`config.mk`:
```
export PLATFORM = ihp-sg13g2
export DESIGN_NAME = gtx_link_ctl
export DESIGN_NICKNAME = d
export VERILOG_FILES = /design/src/rtl/gtx_link_pkg.sv /design/src/rtl/sync_2ff.sv /design/src/rtl/gtx_link_ctl.sv
export SDC_FILE = /design/constraint.sdc
export NUM_CORES = 1
export LEC_CHECK = 0
export ABC_AREA = 1
export BUFFER_PORTS_ARGS = -buffer_cell sg13g2_buf_2
export CORE_MARGIN = 20
export CORE_UTILIZATION = 55
export DETAILED_ROUTE_END_ITERATION = 6
export GPL_TIMING_DRIVEN = 0
export PLACE_DENSITY = 0.79
export REMOVE_ABC_BUFFERS = 1
export SLEW_MARGIN = 10
export SYNTH_ARGS = -nofsm -noshare
export SYNTH_HDL_FRONTEND = slang
export SYNTH_SLANG_ARGS = --single-unit
```
`constraint.sdc`:
```
create_clock -name clk_i -period 2.25 [get_ports clk_i]
set_clock_uncertainty 0.1 [all_clocks]
set_input_delay 0.225 -clock clk_i [delete_from_list [all_inputs] [get_ports clk_i]]
set_output_delay 0.225 -clock clk_i [all_outputs]
set_load 0.02 [all_outputs]
```
`src/rtl/gtx_link_pkg.sv`:
```
`default_nettype none
// ============================================================================
// Module      : gtx_link_pkg
// Description : Shared types and constants for the GTX link controller:
//               state encoding, comma run length, error counter width.
// Revision    : 1.0 - initial release
// ============================================================================
package gtx_link_pkg;

    // Controller states; the encoding is visible on state_o
    typedef enum logic [2:0] {
        ST_RESET     = 3'd0,
        ST_WAIT_DONE = 3'd1,
        ST_ALIGN     = 3'd2,
        ST_UP        = 3'd3,
        ST_FAULT     = 3'd4
    } state_t;

    // Consecutive comma cycles required to declare alignment
    localparam int c_COMMA_RUN = 4;

    // Width of the lifetime error counter
    localparam int c_ERR_CNT_W = 16;

    // Largest of four values, used to size the shared state timer
    function automatic int max_of4(input int a, input int b, input int c, input int d);
        int m;
        m = a;
        if (b > m) m = b;
        if (c > m) m = c;
        if (d > m) m = d;
        return m;
    endfunction

endpackage
`default_nettype wire

```
`src/rtl/sync_2ff.sv`:
```
`default_nettype none
// ============================================================================
// Module      : sync_2ff
// Description : Two-flop synchronizer bank for asynchronous level inputs.
// Revision    : 1.0 - initial release
// ============================================================================
module sync_2ff #(
    parameter int WIDTH = 1
) (
    input  logic             clk_i,
    input  logic             rst_n_i,
    input  logic [WIDTH-1:0] d_i,
    output logic [WIDTH-1:0] q_o
);

    logic [WIDTH-1:0] r_meta;
    logic [WIDTH-1:0] r_sync;

    // Two register stages give metastability time to resolve
    always_ff @(posedge clk_i or negedge rst_n_i) begin
        if (!rst_n_i) begin
            r_meta <= '0;
            r_sync <= '0;
        end else begin
            r_meta <= d_i;
            r_sync <= r_meta;
        end
    end

    assign q_o = r_sync;

endmodule
`default_nettype wire

```
`src/rtl/gtx_link_ctl.sv`:
```
`default_nettype none
// ============================================================================
// Module      : gtx_link_ctl
// Description : GTX single-lane link bring-up and supervision controller.
//               Sequences soft resets, waits for reset-done, confirms comma
//               alignment, monitors error rate, retries and parks in FAULT.
//               Optional macro GTX_LINK_CTL_LOS_EN enables SFP loss-of-signal
//               handling; without it sfp_los_i is ignored.
// Revision    : 1.0 - initial release
// ============================================================================
module gtx_link_ctl
    import gtx_link_pkg::*;
#(
    parameter int RST_CYCLES    = 32,
    parameter int DONE_TIMEOUT  = 1048576,
    parameter int ALIGN_TIMEOUT = 65536,
    parameter int ERR_WINDOW    = 65536,
    parameter int ERR_MAX       = 15,
    parameter int MAX_RETRY     = 8,
    parameter int FAULT_HOLD    = 1048576
) (
    input  logic                   clk_i,
    input  logic                   rst_n_i,
    input  logic                   sfp_los_i,
    input  logic                   tx_done_i,
    input  logic                   rx_done_i,
    input  logic                   rx_comma_i,
    input  logic                   rx_err_i,
    output logic                   soft_reset_o,
    output logic                   link_up_o,
    output logic [2:0]             state_o,
    output logic [3:0]             retry_cnt_o,
    output logic [c_ERR_CNT_W-1:0] err_cnt_o
);

    // One timer serves every timed state, so it is sized for the longest one
    localparam int c_TMR_MAX = max_of4(RST_CYCLES, DONE_TIMEOUT, ALIGN_TIMEOUT, FAULT_HOLD);
    localparam int c_TMR_W   = $clog2(c_TMR_MAX + 1);
    localparam int c_WIN_W   = $clog2(ERR_WINDOW + 1);
    localparam int c_WERR_W  = $clog2(ERR_MAX + 2);
    localparam int c_RUN_W   = $clog2(c_COMMA_RUN + 1);

    localparam logic [c_TMR_W-1:0]  c_RST_LAST   = c_TMR_W'(RST_CYCLES - 1);
    localparam logic [c_TMR_W-1:0]  c_DONE_LAST  = c_TMR_W'(DONE_TIMEOUT - 1);
    localparam logic [c_TMR_W-1:0]  c_ALIGN_LAST = c_TMR_W'(ALIGN_TIMEOUT - 1);
    localparam logic [c_TMR_W-1:0]  c_HOLD_LAST  = c_TMR_W'(FAULT_HOLD - 1);
    localparam logic [c_WIN_W-1:0]  c_WIN_LAST   = c_WIN_W'(ERR_WINDOW - 1);
    localparam logic [c_WERR_W-1:0] c_ERR_MAX_V  = c_WERR_W'(ERR_MAX);
    localparam logic [c_RUN_W-1:0]  c_RUN_LAST   = c_RUN_W'(c_COMMA_RUN - 1);
    localparam logic [3:0]          c_RETRY_MAX  = 4'(MAX_RETRY);

`ifdef GTX_LINK_CTL_LOS_EN
    localparam int c_SYNC_W = 5;
`else
    localparam int c_SYNC_W = 4;
`endif

    logic [c_SYNC_W-1:0] w_async;
    logic [c_SYNC_W-1:0] w_sync;
    logic                w_tx;
    logic                w_rx;
    logic                w_comma;
    logic                w_err_s;
    logic                w_los;
    logic                w_done_ok;

`ifdef GTX_LINK_CTL_LOS_EN
    assign w_async = {sfp_los_i, rx_err_i, rx_comma_i, rx_done_i, tx_done_i};
    assign w_los   = w_sync[4];
`else
    logic w_unused_los;
    assign w_unused_los = sfp_los_i;
    assign w_async      = {rx_err_i, rx_comma_i, rx_done_i, tx_done_i};
    assign w_los        = 1'b0;
`endif

    sync_2ff #(
        .WIDTH (c_SYNC_W)
    ) u_sync (
        .clk_i   (clk_i),
        .rst_n_i (rst_n_i),
        .d_i     (w_async),
        .q_o     (w_sync)
    );

    assign w_tx      = w_sync[0];
    assign w_rx      = w_sync[1];
    assign w_comma   = w_sync[2];
    assign w_err_s   = w_sync[3];
    assign w_done_ok = w_tx & w_rx;

    state_t                  r_state;
    state_t                  w_next;
    logic [c_TMR_W-1:0]      r_tmr;
    logic [c_RUN_W-1:0]      r_run;
    logic [c_WIN_W-1:0]      r_win;
    logic [c_WERR_W-1:0]     r_werr;
    logic [c_WERR_W-1:0]     w_werr_next;
    logic [3:0]              r_retry;
    logic [3:0]              w_retry_inc;
    logic [c_ERR_CNT_W-1:0]  r_err_cnt;
    logic                    r_err_d;
    logic                    r_err_rise;
    logic                    r_soft_reset;
    logic                    r_link_up;
    logic                    w_fail;
    logic                    w_retry_clr;
    logic                    w_los_hold;

    assign w_retry_inc = (r_retry == 4'hF) ? r_retry : r_retry + 4'd1;
    assign w_werr_next = (r_err_rise && (r_werr != '1)) ? r_werr + c_WERR_W'(1) : r_werr;

    // Next-state decision, attempt failure and retry bookkeeping
    always_comb begin
        w_next      = r_state;
        w_fail      = 1'b0;
        w_retry_clr = 1'b0;
        w_los_hold  = 1'b0;
        case (r_state)
            ST_RESET: begin
                if (w_los) begin
                    w_los_hold = 1'b1;
                end else if (r_tmr == c_RST_LAST) begin
                    w_next = ST_WAIT_DONE;
                end
            end
            ST_WAIT_DONE: begin
                if (w_done_ok) begin
                    w_next = ST_ALIGN;
                end else if (r_tmr == c_DONE_LAST) begin
                    w_fail = 1'b1;
                end
            end
            ST_ALIGN: begin
                if (!w_done_ok) begin
                    w_fail = 1'b1;
                end else if (w_comma && (r_run == c_RUN_LAST)) begin
                    w_next      = ST_UP;
                    w_retry_clr = 1'b1;
                end else if (r_tmr == c_ALIGN_LAST) begin
                    w_fail = 1'b1;
                end
            end
            ST_UP: begin
                // Threshold check uses the count including this cycle's error
                if ((w_werr_next > c_ERR_MAX_V) || !w_done_ok) begin
                    w_next = ST_RESET;
                end
            end
            ST_FAULT: begin
                if (r_tmr == c_HOLD_LAST) begin
                    w_next      = ST_RESET;
                    w_retry_clr = 1'b1;
                end
            end
            default: begin
                w_next = ST_RESET;
            end
        endcase

        if (w_fail) begin
            w_next = (w_retry_inc == c_RETRY_MAX) ? ST_FAULT : ST_RESET;
        end

        // Loss of signal restarts bring-up without charging a retry
        if (w_los && (r_state != ST_RESET)) begin
            w_next      = ST_RESET;
            w_fail      = 1'b0;
            w_retry_clr = 1'b0;
        end
    end

    // State register and registered outputs aligned with it
    always_ff @(posedge clk_i or negedge rst_n_i) begin
        if (!rst_n_i) begin
            r_state      <= ST_RESET;
            r_soft_reset <= 1'b1;
            r_link_up    <= 1'b0;
        end else begin
            r_state      <= w_next;
            r_soft_reset <= (w_next == ST_RESET) || (w_next == ST_FAULT);
            r_link_up    <= (w_next == ST_UP);
        end
    end

    // Shared state timer: clears on entry, frozen at zero while LOS holds RESET
    always_ff @(posedge clk_i or negedge rst_n_i) begin
        if (!rst_n_i) begin
            r_tmr <= '0;
        end else if ((w_next != r_state) || w_los_hold) begin
            r_tmr <= '0;
        end else if (r_tmr != '1) begin
            r_tmr <= r_tmr + c_TMR_W'(1);
        end
    end

    // Consecutive comma counter, only meaningful while staying in ALIGN
    always_ff @(posedge clk_i or negedge rst_n_i) begin
        if (!rst_n_i) begin
            r_run <= '0;
        end else if ((r_state == ST_ALIGN) && (w_next == ST_ALIGN) && w_comma) begin
            if (r_run != '1) r_run <= r_run + c_RUN_W'(1);
        end else begin
            r_run <= '0;
        end
    end

    // Error-rate window: window position and per-window error count
    always_ff @(posedge clk_i or negedge rst_n_i) begin
        if (!rst_n_i) begin
            r_win  <= '0;
            r_werr <= '0;
        end else if ((r_state == ST_UP) && (w_next == ST_UP)) begin
            if (r_win == c_WIN_LAST) begin
                r_win  <= '0;
                r_werr <= '0;
            end else begin
                r_win  <= r_win + c_WIN_W'(1);
                r_werr <= w_werr_next;
            end
        end else begin
            r_win  <= '0;
            r_werr <= '0;
        end
    end

    // rx_err rising-edge detector, registered to give a clean one-cycle pulse
    always_ff @(posedge clk_i or negedge rst_n_i) begin
        if (!rst_n_i) begin
            r_err_d    <= 1'b0;
            r_err_rise <= 1'b0;
        end else begin
            r_err_d    <= w_err_s;
            r_err_rise <= w_err_s & ~r_err_d;
        end
    end

    // Lifetime error count while UP, saturating
    always_ff @(posedge clk_i or negedge rst_n_i) begin
        if (!rst_n_i) begin
            r_err_cnt <= '0;
        end else if ((r_state == ST_UP) && r_err_rise && (r_err_cnt != '1)) begin
            r_err_cnt <= r_err_cnt + c_ERR_CNT_W'(1);
        end
    end

    // Consecutive failed attempts, saturating
    always_ff @(posedge clk_i or negedge rst_n_i) begin
        if (!rst_n_i) begin
            r_retry <= '0;
        end else if (w_retry_clr) begin
            r_retry <= '0;
        end else if (w_fail) begin
            r_retry <= w_retry_inc;
        end
    end

    assign soft_reset_o = r_soft_reset;
    assign link_up_o    = r_link_up;
    assign state_o      = r_state;
    assign retry_cnt_o  = r_retry;
    assign err_cnt_o    = r_err_cnt;

endmodule
`default_nettype wire
```
==> results of run 1 <==
## layer usage
| metal | share of wire | wire, um | track usage |
|---|---|---|---|
| Metal5 | 0.0026 | 28 | 0 |
| Metal2 | 0.56 | 5904 | 0.1694 |
| Metal3 | 0.41 | 4369 | 0.09807 |
| Metal4 | 0.026 | 275 | 0 |
## layout make-up
class                           count  area share
Multi-Input combinational cell    292      0.3442
Timing Repair Buffer               63     0.07113
Sequential cell                    80      0.4956
Inverter                           57     0.03947
Clock buffer                       17     0.04956
## power groups by stage
| stage | logic (W) | registers, W | clock network (W) |
|---|---|---|---|
| floorplan | 0.000189 | 0.00212 | 0 |
| global route | 0.000365 | 0.00210 | 0.000950 |
| detailed placement | 0.000320 | 0.00211 | 0 |
| global placement | 0.000298 | 0.00211 | 0 |
| finish | 0.000327 | 0.00209 | 0.000874 |
| CTS | 0.000326 | 0.00209 | 0.000899 |
## synth_stat cells
| cell | n |
|---|---|
| nand3b_1 | 1 |
| nand2b_2 | 1 |
| nor2b_1 | 9 |
| buf_1 | 2 |
| nor4_1 | 2 |
| nor3_2 | 3 |
| nand2b_1 | 2 |
| nor2b_2 | 6 |
| nand2_1 | 60 |
| nor2_2 | 10 |
| xnor2_1 | 15 |
| inv_1 | 56 |
| xor2_1 | 10 |
| o21ai_1 | 8 |
| buf_4 | 3 |
| nand3_1 | 33 |
| nor3_1 | 30 |
| nand4_1 | 9 |
| nor2_1 | 54 |
| or2_1 | 1 |
| a21oi_1 | 11 |
| buf_8 | 1 |
| nand2_2 | 27 |
| inv_2 | 1 |
| dfrbpq_1 | 80 |
## state kept, by name, indices dropped and copies added, names as in the netlist
name / count
err_cnt_o: 16
link_up_o: 1
r_err_d: 1
r_err_rise: 1
r_run: 3
r_tmr: 21
r_werr: 4
r_win: 17
retry_cnt_o: 4
soft_reset_o: 1
state_o: 3
u_sync.q_o: 4
u_sync.r_meta: 4
## cells in the final DEF (no fill, tap or decap), types with 2 or more instances in the layout
cell type | Yosys | final
dfrbpq_1 | 80 | 80
nand2_1 | 60 | 59
inv_1 | 56 | 56
nor2_1 | 54 | 54
buf_2 | 0 | 34
nand3_1 | 33 | 33
nor3_1 | 30 | 30
nand2_2 | 27 | 28
buf_1 | 2 | 24
buf_8 | 1 | 16
xnor2_1 | 15 | 15
a21oi_1 | 11 | 11
nor2_2 | 10 | 10
xor2_1 | 10 | 10
nand4_1 | 9 | 9
nor2b_1 | 9 | 9
o21ai_1 | 8 | 8
nor2b_2 | 6 | 6
dlygate4sd3_1 | 0 | 4
nor3_2 | 3 | 3
nor4_1 | 2 | 2
nand2b_1 | 2 | 2
buf_4 | 3 | 2
## what timing repair did
action	4_1_cts	5_1_grt
setup endpoints to repair	14	30
pin swaps	0	2
setup buffers	0	4
endpoints found under the hold margin	4	0
hold buffers	4	0
resized for setup	3	4
## kinds of logic (layout without fill, tap and decap cells)
| logic type | after synthesis | count (layout) | share of synthesized area |
|---|---|---|---|
| simple gates | 248 | 248 | 0.3105 |
| flops | 80 | 80 | 0.5574 |
| buf+inv | 63 | 137 | 0.05600 |
| xor+xnor | 25 | 25 | 0.05161 |
| compound gates | 19 | 19 | 0.02452 |
## critical path, stage by stage (launching register included)
cell	delay, ns
dfrbpq_1	0.21
nand2_2	0.05
nor2b_1	0.13
nand3_1	0.18
nor2_2	0.13
nand3_1	0.14
nor3_2	0.15
nand3_1	0.16
nand2_2	0.12
nand2_2	0.08
nand2_1	0.05
nor2_1	0.04
nand2_2	0.03
buf_1	0.17
buf_4	0.18
nor2_2	0.04
## metrics by stage
step | setup WS [ns] | total power, W | instance area (um^2) | hold WS [ns]
finish | 0.1844 | 0.003293 | 7907 | 0.09277
global route | 0.01424 | 0.003413 | 7907 | 0.09756
CTS | 0.02782 | 0.003316 | 7873 | 0.09509
detailed placement | -0.04335 | 0.002430 | 7410 | 0.08591
global placement | 0.1578 | 0.002409 | 7221 | 0.08461
floorplan | 0.3657 | 0.002311 | 6949 | 0.08358
## worst paths after layout
path                                        from          endpoint  slack (ns)
worst max register to register          r_tmr[2]          r_tmr[6]        0.18
worst max-delay path                    r_tmr[2]          r_tmr[6]        0.18
worst min-delay path            u_sync.r_meta[3]     u_sync.q_o[3]        0.09
worst min register to register  u_sync.r_meta[3]     u_sync.q_o[3]        0.09
max in group asynchronous                rst_n_i  u_sync.r_meta[0]        1.43
min in group asynchronous                rst_n_i    retry_cnt_o[3]        0.29
==> summary.md, run 1 <==
- **Worst Setup Start Kind** flip-flop
- **final cell count without fillers** 509
- **buffer cell driving the clock tree root** buf_4
- **DRT antenna net count** 0
- **critical path fanouts, max** 8
- **top-level port count** 32
- **CTS tree** done
- **overall routed net length** 10,580 um
- **Max VDD drop** 0.004586 V
- **cell area after synthesis** 7031 um^2
- **final cell utilization of the core** 0.6395
- **Bufs on Longest Clock Path** 2
- **number of port buffers** 30
- **flip-flop and latch count after synthesis** 80
- **Well-Tap Cells** 0
- **net switching share of the total power** 0.1759
- **worst setup path class** flip-flop to flip-flop
- **actual slew at the worst max-slew pin** 0.3422 ns
- **total clock buffers created by CTS** 17
- **data required time of the critical path** 2.36 ns
- **Sink Count** 80
- **setup violators final** 0
- **Yosys warnings** 1
- **number of hold-slack violations in the final timing report** 0
- **total congestion overflow after global routing** 0
- **Power Density** 416.5 nW/um^2
- **share of cells above drive strength 1** 0.1984
- **clock insertion delay at the later pin of the skew report** 0.33 ns
- **sequential area share after synthesis** 0.5574
- **result of the run** finished, violations left
- **crit path capture type** flip-flop
- **largest cells by area after synthesis** dfrbpq_1, nand2_1, nor2_1
- **net total in the final layout** 518
- **Clock power frac** 0.265
- **area share of the leading cell type in the synthesized netlist** 0.5574
- **part of the cycle the worst path needs** 0.9181
- **static leakage power** 319.9 nW
- **Filler Cell Count** 623
- **core area** 12,370 um^2
- **via/cell ratio** 5.904
- **estimated wirelength of the detail-placed design** 8089 um
- **Remaining DRCs** 0
- **cells after synthesis** 435
- **per-instance average area after synthesis** 16.16 um^2
- **1st-pass router iterations** 4
- **crit path DAT** 2.18 ns
- **net switching power** 0.0005792 W
- **internal power of the cells** 0.002714 W
- **accumulated negative setup slack** 0 ns
- **maximum clock frequency** 0.4841 GHz
- **logic depth of the worst register-to-register path** 15
- **Reg power frac** 0.635
- **failing checks** max-fanout violations
- **layout overhead on the synthesized area** 12.46%
- **Max transition margin** 0.8635
- **Hold Path Stages** 0
- **unrepaired setup endpoints after global routing** no
- **Total Routing Usage GR** 0.06469
- **path category of the worst min-delay check** flip-flop to flip-flop
- **1st-iter DRT viols** 102
- **WL per Instance** 20.78 um
- **initial cell density of the core** 0.5686
- **routed vias** 3,005
- **cell taking the most area after synthesis** dfrbpq_1
- **cell total after placement** 485
- **Comb power frac** 0.099
- **H-Tree Level Count** 4
- **row cnt** 29
- **height of the chip** 153.1 um
- **max-capacitance violation count** 0
- **number of pins with negative max-slew slack in the final report** 0
- **initial antenna violation count** 0
- **wire length of the first global-routing pass** 17,580 um
- **final critical-path required period** 2.066 ns
- **CTS clock-pin slew for the worst setup and hold paths** 0.03 ns
- **die outline width** 153.1 um
- **area of the multi-input gates** 2722 um^2
- **vias in the first global route** 2,981
- **number of distinct library cells after synthesis** 25
- **largest net degree at the start of global routing** 17
- **final weighted congestion of routability-driven global placement** 0.4864
- **Ant. Diodes** 0
- **register area** 3919 um^2
- **number of max-fanout violations in the final report** 1
- **Die Area** 23,430 um^2
No activity file was read; power rests on OpenSTA's default activity.
==> inputs of run 2 (changes only) <==
--- a/config.mk
+++ b/config.mk
@@ -7,11 +7,13 @@
 export LEC_CHECK = 0
 export ABC_AREA = 1
 export BUFFER_PORTS_ARGS = -buffer_cell sg13g2_buf_2
+export CELL_PAD_IN_SITES_DETAIL_PLACEMENT = 0
+export CELL_PAD_IN_SITES_GLOBAL_PLACEMENT = 1
 export CORE_MARGIN = 20
-export CORE_UTILIZATION = 55
+export CORE_UTILIZATION = 47
 export DETAILED_ROUTE_END_ITERATION = 6
 export GPL_TIMING_DRIVEN = 0
-export PLACE_DENSITY = 0.79
+export PLACE_DENSITY = 0.83
 export REMOVE_ABC_BUFFERS = 1
 export SLEW_MARGIN = 10
 export SYNTH_ARGS = -nofsm -noshare
==> run 2 against run 1 <==
  * The flow still finishes with violations (max-fanout violations)
  * Clock power up 0.7%
  * Combinational power shrank 2%
  * Fmax hardly changed
  * Hold slack lost 0.0027 ns
  * Sequential share of layout area grew 0.057 points
  * Critical path depth up 1
  * Worst setup slack lost 0.0015 ns
  * Cell area fell by 0.11%
  * Global-route usage shrank 0.54 points
  * Sequential power hardly changed
  * Wire length increased by 0.81%
  * Cell count shrank 0.20%
  * Largest cell class unchanged
==> summary.md, run 2 (synthesized netlist as in run 1, its figures left out) <==
- **result of the run** finished, violations left
- **failing checks** max-fanout violations
- **net switching share of the total power** 0.1763
- **Remaining DRCs** 0
- **list of cells traversed by the critical path** nand3_1 > nor2b_2 > nand3_1 > nor2b_2 > nand2_2 > nor2b_2 > nand3_1 > nor2b_2 > nand2_2 > nor2b_2 > nand2b_2 > buf_1 > nand2_2 > buf_2 > nand2_1 > nand2_1
- **final weighted congestion of routability-driven global placement** 0.4851
- **CTS clock-pin slew for the worst setup and hold paths** 0.03 ns
- **initial cell density of the core** 0.4921
- **number of pins with negative max-slew slack in the final report** 0
- **routed vias** 2,850
- **1st-pass router iterations** 6
- **1st-iter DRT viols** 81
- **Ant. Diodes** 0
- **row cnt** 31
- **Max transition margin** 0.8571
- **Comb power frac** 0.097
- **height of the chip** 162.3 um
- **endpoint of the worst setup timing path** err_cnt_o[13]
- **Worst Slack Setup Final** 0.1829 ns
- **reg-to-reg critical path endpoint** err_cnt_o[13]
- **WL per Instance** 20.99 um
- **worst setup slack for register-to-register paths** 0.18 ns
- **critical path fanouts, max** 8
- **vias in the first global route** 3,087
- **share of cells above drive strength 1** 0.1969
- **Sink Count** 80
- **total clock buffers created by CTS** 17
- **Metal3 layer wire length in the routed design** 4783 um
- **worst setup path class** flip-flop to flip-flop
- **largest stage delay on the critical path** 0.24 ns
- **launch instance of the worst register-to-register path** err_cnt_o[0]
- **Die Area** 26,340 um^2
- **CP max stage cell** dfrbpq_1
- **internal power of the cells** 0.002712 W
- **commonest non-fill, non-tap cell in the layout** dfrbpq_1
- **hold path startpoint** u_sync.r_meta[1]
- **core area** 14,290 um^2
- **Total Routing Usage GR** 0.05932
- **Max VDD drop** 0.01460 V
- **most frequent cells in the layout** dfrbpq_1, nand2_1, inv_1, nor2_1
- **path category of the worst min-delay check** flip-flop to flip-flop
- **Power Density** 416.9 nW/um^2
- **logic depth of the worst register-to-register path** 16
- **number of hold-slack violations in the final timing report** 0
- **Bufs on Longest Clock Path** 2
- **CTS tree** done
- **layout overhead on the synthesized area** 12.34%
- **part of the cycle the worst path needs** 0.9187
- **H-Tree Level Count** 4
- **maximum clock frequency** 0.4838 GHz
- **Reg power frac** 0.636
- **net total in the final layout** 517
- **top-level port count** 32
- **worst slack after detailed placement** 0.03787 ns
- **Metal4 layer wire length in the routed design** 89 um
- **overall routed net length** 10,660 um
- **estimated wirelength of the detail-placed design** 8051 um
- **Largest register FFs** 21
- **final critical-path required period** 2.067 ns
- **Worst Setup Start Kind** flip-flop
- **accumulated negative setup slack** 0 ns
- **Post-Layout Inst Area** 7898 um^2
- **wire length of the first global-routing pass** 17,960 um
- **largest net degree at the start of global routing** 17
- **max-capacitance violation count** 0
- **number of port buffers** 30
- **register area** 3919 um^2
- **net switching power** 0.0005806 W
- **number of max-fanout violations in the final report** 1
- **placed standard-cell area** 7410 um^2
- **Well-Tap Cells** 0
- **initial antenna violation count** 0
- **data required time of the critical path** 2.37 ns
- **first element of the critical path** err_cnt_o[0]
- **wire length the detailed router placed on Metal2** 5791 um
- **register with the highest flop count** r_tmr
- **via/cell ratio** 5.610
- **crit path DAT** 2.18 ns
- **actual slew at the worst max-slew pin** 0.3583 ns
- **DRT antenna net count** 0
- **die outline width** 162.3 um
- **static leakage power** 438.4 nW
- **total congestion overflow after global routing** 0
- **unrepaired setup endpoints after global routing** no
- **Clock power frac** 0.267
- **buffer cell driving the clock tree root** buf_4
- **area of the multi-input gates** 2722 um^2
- **final-layout worst hold slack** 0.09009 ns
- **crit path capture type** flip-flop
- **Filler Cell Count** 783
- **cell repeated most along the worst path** nor2b_2
- **setup violators final** 0
- **clock insertion delay at the later pin of the skew report** 0.33 ns
## run 2: changes by cell type in the layout (fill, tap and decap cells not counted), sizes merged
cell / previous run / this run
buf: 76 / 75
## run 2: power groups by stage
stage          logic [W]  clock network [W]  registers (W)
6_report        0.000319           0.000880        0.00209
5_1_grt         0.000359           0.000960        0.00210
4_1_cts         0.000321           0.000903        0.00209
3_5_place_dp    0.000315                  0        0.00211
3_3_place_gp    0.000297                  0        0.00211
2_1_floorplan   0.000189                  0        0.00212
## run 2: area by class of cell
class                           instances  share of cell area
Inverter                               57             0.03951
Sequential cell                        80              0.4962
Multi-Input combinational cell        292              0.3446
Timing Repair Buffer                   62             0.07007
Clock buffer                           17             0.04962
## run 2: how the worst min path moves through the flow
stage | to | slack, ns | cells past startpoint
after floorplan | u_sync.q_o[0] | 0.08 | 0
after global placement | u_sync.q_o[1] | 0.09 | 0
after detailed placement | u_sync.q_o[3] | 0.08 | 0
after CTS | u_sync.q_o[3] | 0.09 | 0
after global routing | u_sync.q_o[3] | 0.09 | 0
final | u_sync.q_o[1] | 0.09 | 0
## run 2: per-stage QoR
stage | instances | util | total power (W)
after floorplan | 429 | - | 0.002311
after global placement | 459 | 0.5055 | 0.002410
after detailed placement | 485 | 0.5187 | 0.002428
after CTS | 506 | 0.5507 | 0.003317
after global routing | 508 | 0.5528 | 0.003420
final | 508 | 0.5528 | 0.003293
## run 2: what timing repair did
item | in CTS | in global routing
endpoints found under the setup margin | 0 | 30
setup buffers | 0 | 3
endpoints found under the hold margin | 4 | 0
hold buffers | 4 | 0
gates resized for setup | 0 | 6
## run 2: per-layer routing
metal | part of all wire | up-vias | track usage
Metal1 | - | 1596 | -
Metal2 | 0.54 | 1233 | 0.1475
Metal3 | 0.45 | 21 | 0.09592
Metal4 | 0.0083 | 0 | 0
Metal5 | 0 | - | 0
## run 2: critical path: cells and delay by family (launching register included)
kind / cells / cell delay (ns)
DFF: 1 / 0.24
buffers and inverters: 2 / 0.31
and+or+nand+nor: 14 / 1.29
==> inputs of run 3 (changes only) <==
--- a/config.mk
+++ b/config.mk
@@ -10,10 +10,10 @@
 export CELL_PAD_IN_SITES_DETAIL_PLACEMENT = 0
 export CELL_PAD_IN_SITES_GLOBAL_PLACEMENT = 1
 export CORE_MARGIN = 20
-export CORE_UTILIZATION = 47
+export CORE_UTILIZATION = 51
 export DETAILED_ROUTE_END_ITERATION = 6
 export GPL_TIMING_DRIVEN = 0
-export PLACE_DENSITY = 0.83
+export PLACE_DENSITY = 0.89
 export REMOVE_ABC_BUFFERS = 1
 export SLEW_MARGIN = 10
 export SYNTH_ARGS = -nofsm -noshare
==> constraint.sdc (replaced) <==
create_clock -name clk_i -period 2.7 [get_ports clk_i]
set_clock_uncertainty 0.1 [all_clocks]
set_input_delay 0.27 -clock clk_i [delete_from_list [all_inputs] [get_ports clk_i]]
set_output_delay 0.27 -clock clk_i [all_outputs]
set_load 0.02 [all_outputs]
==> run 3 against run 2 <==
  * The run still ends with max-fanout violations unresolved
  * Register-to-register slack gained 0.21 ns
  * Clock power down 16%
  * Via count grew 1.8%
  * Fmax shrank 11%
  * Critical endpoint is now r_tmr[18]
==> summary.md, run 3 (synthesized netlist as in run 1, its figures left out) <==
- **accumulated negative setup slack** 0 ns
- **top-level port count** 32
- **commonest non-fill, non-tap cell in the layout** dfrbpq_1
- **via/cell ratio** 5.733
- **maximum clock frequency** 0.4330 GHz
- **Buf/Inv on CP** 3
- **Worst Setup Start Kind** flip-flop
- **buffer cell driving the clock tree root** buf_4
- **number of pins with negative max-slew slack in the final report** 0
- **initial cell density of the core** 0.5294
- **die outline width** 157.4 um
- **CTS clock-pin slew for the worst setup and hold paths** 0.03 ns
- **register with the highest flop count** r_tmr
- **Bufs on Longest Clock Path** 2
- **crit path capture type** flip-flop
- **total congestion overflow after global routing** 0
- **height of the chip** 157.4 um
- **post_cts resized** 0
- **largest net degree at the start of global routing** 17
- **share of cells above drive strength 1** 0.1877
- **vias in the first global route** 3,038
- **Sink Count** 80
- **routed vias** 2,901
- **number of max-fanout violations in the final report** 1
- **total clock buffers created by CTS** 17
- **actual slew at the worst max-slew pin** 0.3408 ns
- **Largest register FFs** 21
- **initial antenna violation count** 0
- **setup violators final** 0
- **unrepaired setup endpoints after global routing** no
- **list of cells traversed by the critical path** nand2_2 > nor2b_1 > nand3_1 > nor2_2 > nand3_1 > nor3_2 > nand3_1 > nand2_1 > nand2_2 > nand2_1 > nor2_1 > nand2_2 > buf_1 > buf_1 > buf_1 > nor2b_1
- **result of the run** finished, violations left
- **number of port buffers** 30
- **Ant. Diodes** 0
- **hold-fix buffer count after cts** 4
- **wire length of the first global-routing pass** 17,970 um
- **crit path DAT** 2.42 ns
- **Remaining DRCs** 0
- **max-capacitance violation count** 0
- **Power Density** 349.6 nW/um^2
- **DRT antenna net count** 0
- **cell total after placement** 485
- **Post-CTS Repair Setup Buffers** 0
- **Total Routing Usage GR** 0.06409
- **largest stage delay on the critical path** 0.23 ns
- **path category of the worst min-delay check** flip-flop to flip-flop
- **critical path fanouts, max** 8
- **cell class contributing the biggest share of worst-path delay** simple AND/OR/NAND/NOR gates
- **Max transition margin** 0.8641
- **row cnt** 30
- **part of the cycle the worst path needs** 0.8554
- **CP max stage cell** buf_1
- **worst setup path class** flip-flop to flip-flop
- **estimated wirelength of the detail-placed design** 7867 um
- **final weighted congestion of routability-driven global placement** 0.4802
- **Die Area** 24,780 um^2
- **most frequent cells in the layout** dfrbpq_1, nand2_1, inv_1, nor2_1, nand3_1
- **final cell count without fillers** 506
- **layout overhead on the synthesized area** 11.90%
- **Well-Tap Cells** 0
- **failing checks** max-fanout violations
- **1st-pass router iterations** 4
- **core area** 13,280 um^2
- **H-Tree Level Count** 4
- **overall routed net length** 10,590 um
- **WL per Instance** 20.92 um
- **final critical-path required period** 2.310 ns
- **clock insertion delay at the later pin of the skew report** 0.33 ns
- **number of hold-slack violations in the final timing report** 0
- **Max VDD drop** 0.003587 V
- **static leakage power** 377.0 nW
- **net total in the final layout** 515
- **CTS tree** done
- **Filler Cell Count** 703
- **1st-iter DRT viols** 98
- **data required time of the critical path** 2.81 ns
[run 3: cell types whose count changed in the layout (fill, tap and decap cells not counted), sizes merged]
| cell | delta |
|---|---|
| buf | -2 |
[run 3: worst reg2reg max path, stage delays in order (launching register included)]
cell and delay (ns):
dfrbpq_1 0.21, nand2_2 0.05, nor2b_1 0.11, nand3_1 0.17, nor2_2 0.13, nand3_1 0.13, nor3_2 0.14, nand3_1 0.13
nand2_1 0.17, nand2_2 0.10, nand2_1 0.05, nor2_1 0.04, nand2_2 0.03, buf_1 0.13, buf_1 0.16, buf_1 0.23
nor2b_1 0.08
[run 3: where the power goes]
group          internal, W  switching, W
Combinational     0.000105      0.000164
Clock             0.000446      0.000292
Sequential         0.00171     0.0000374
Total              0.00226      0.000493
[run 3: metrics by stage]
stage | area (um^2) | utilization | total power (W) | worst slack (ns) | hold WS [ns]
5_1_grt | 7867 | 0.5924 | 0.002857 | 0.1335 | 0.09864
4_1_cts | 7867 | 0.5924 | 0.002773 | 0.3717 | 0.09332
3_5_place_dp | 7410 | 0.5579 | 0.002029 | 0.4018 | 0.08422
2_1_floorplan | 6949 | - | 0.001926 | 0.8157 | 0.08358
6_report | 7867 | 0.5924 | 0.002751 | 0.3903 | 0.09295
3_3_place_gp | 7221 | 0.5437 | 0.002007 | 0.5719 | 0.08451
[run 3: worst paths after layout]
check	start	endpoint	slack, ns	cells past startpoint
hold / removal	u_sync.r_meta[3]	u_sync.q_o[3]	0.09	0
hold reg to reg	u_sync.r_meta[3]	u_sync.q_o[3]	0.09	0
setup reg to reg	r_tmr[2]	r_tmr[18]	0.39	16
min in group asynchronous	rst_n_i	u_sync.q_o[2]	0.19	2
setup / recovery	r_tmr[2]	r_tmr[18]	0.39	16
max in group asynchronous	rst_n_i	r_tmr[16]	1.74	4
[run 3: cell type report]
cell class | instances | area, um^2 | area share
inverters | 57 | 312.1 | 0.03967
repair buffers | 60 | 526.2 | 0.06688
clock buffers | 17 | 391.9 | 0.04982
multi-input cells | 292 | 2718 | 0.3455
flip-flops and latches | 80 | 3919 | 0.4982
[run 3: layer usage]
| metal | global-route usage | vias to the layer above | wire length (um) |
|---|---|---|---|
| Metal3 | 0.1024 | 45 | 4708 |
| Metal2 | 0.1606 | 1269 | 5694 |
| Metal4 | 0 | 0 | 183 |
| Metal1 | - | 1587 | - |
| Metal5 | 0 | - | 0 |
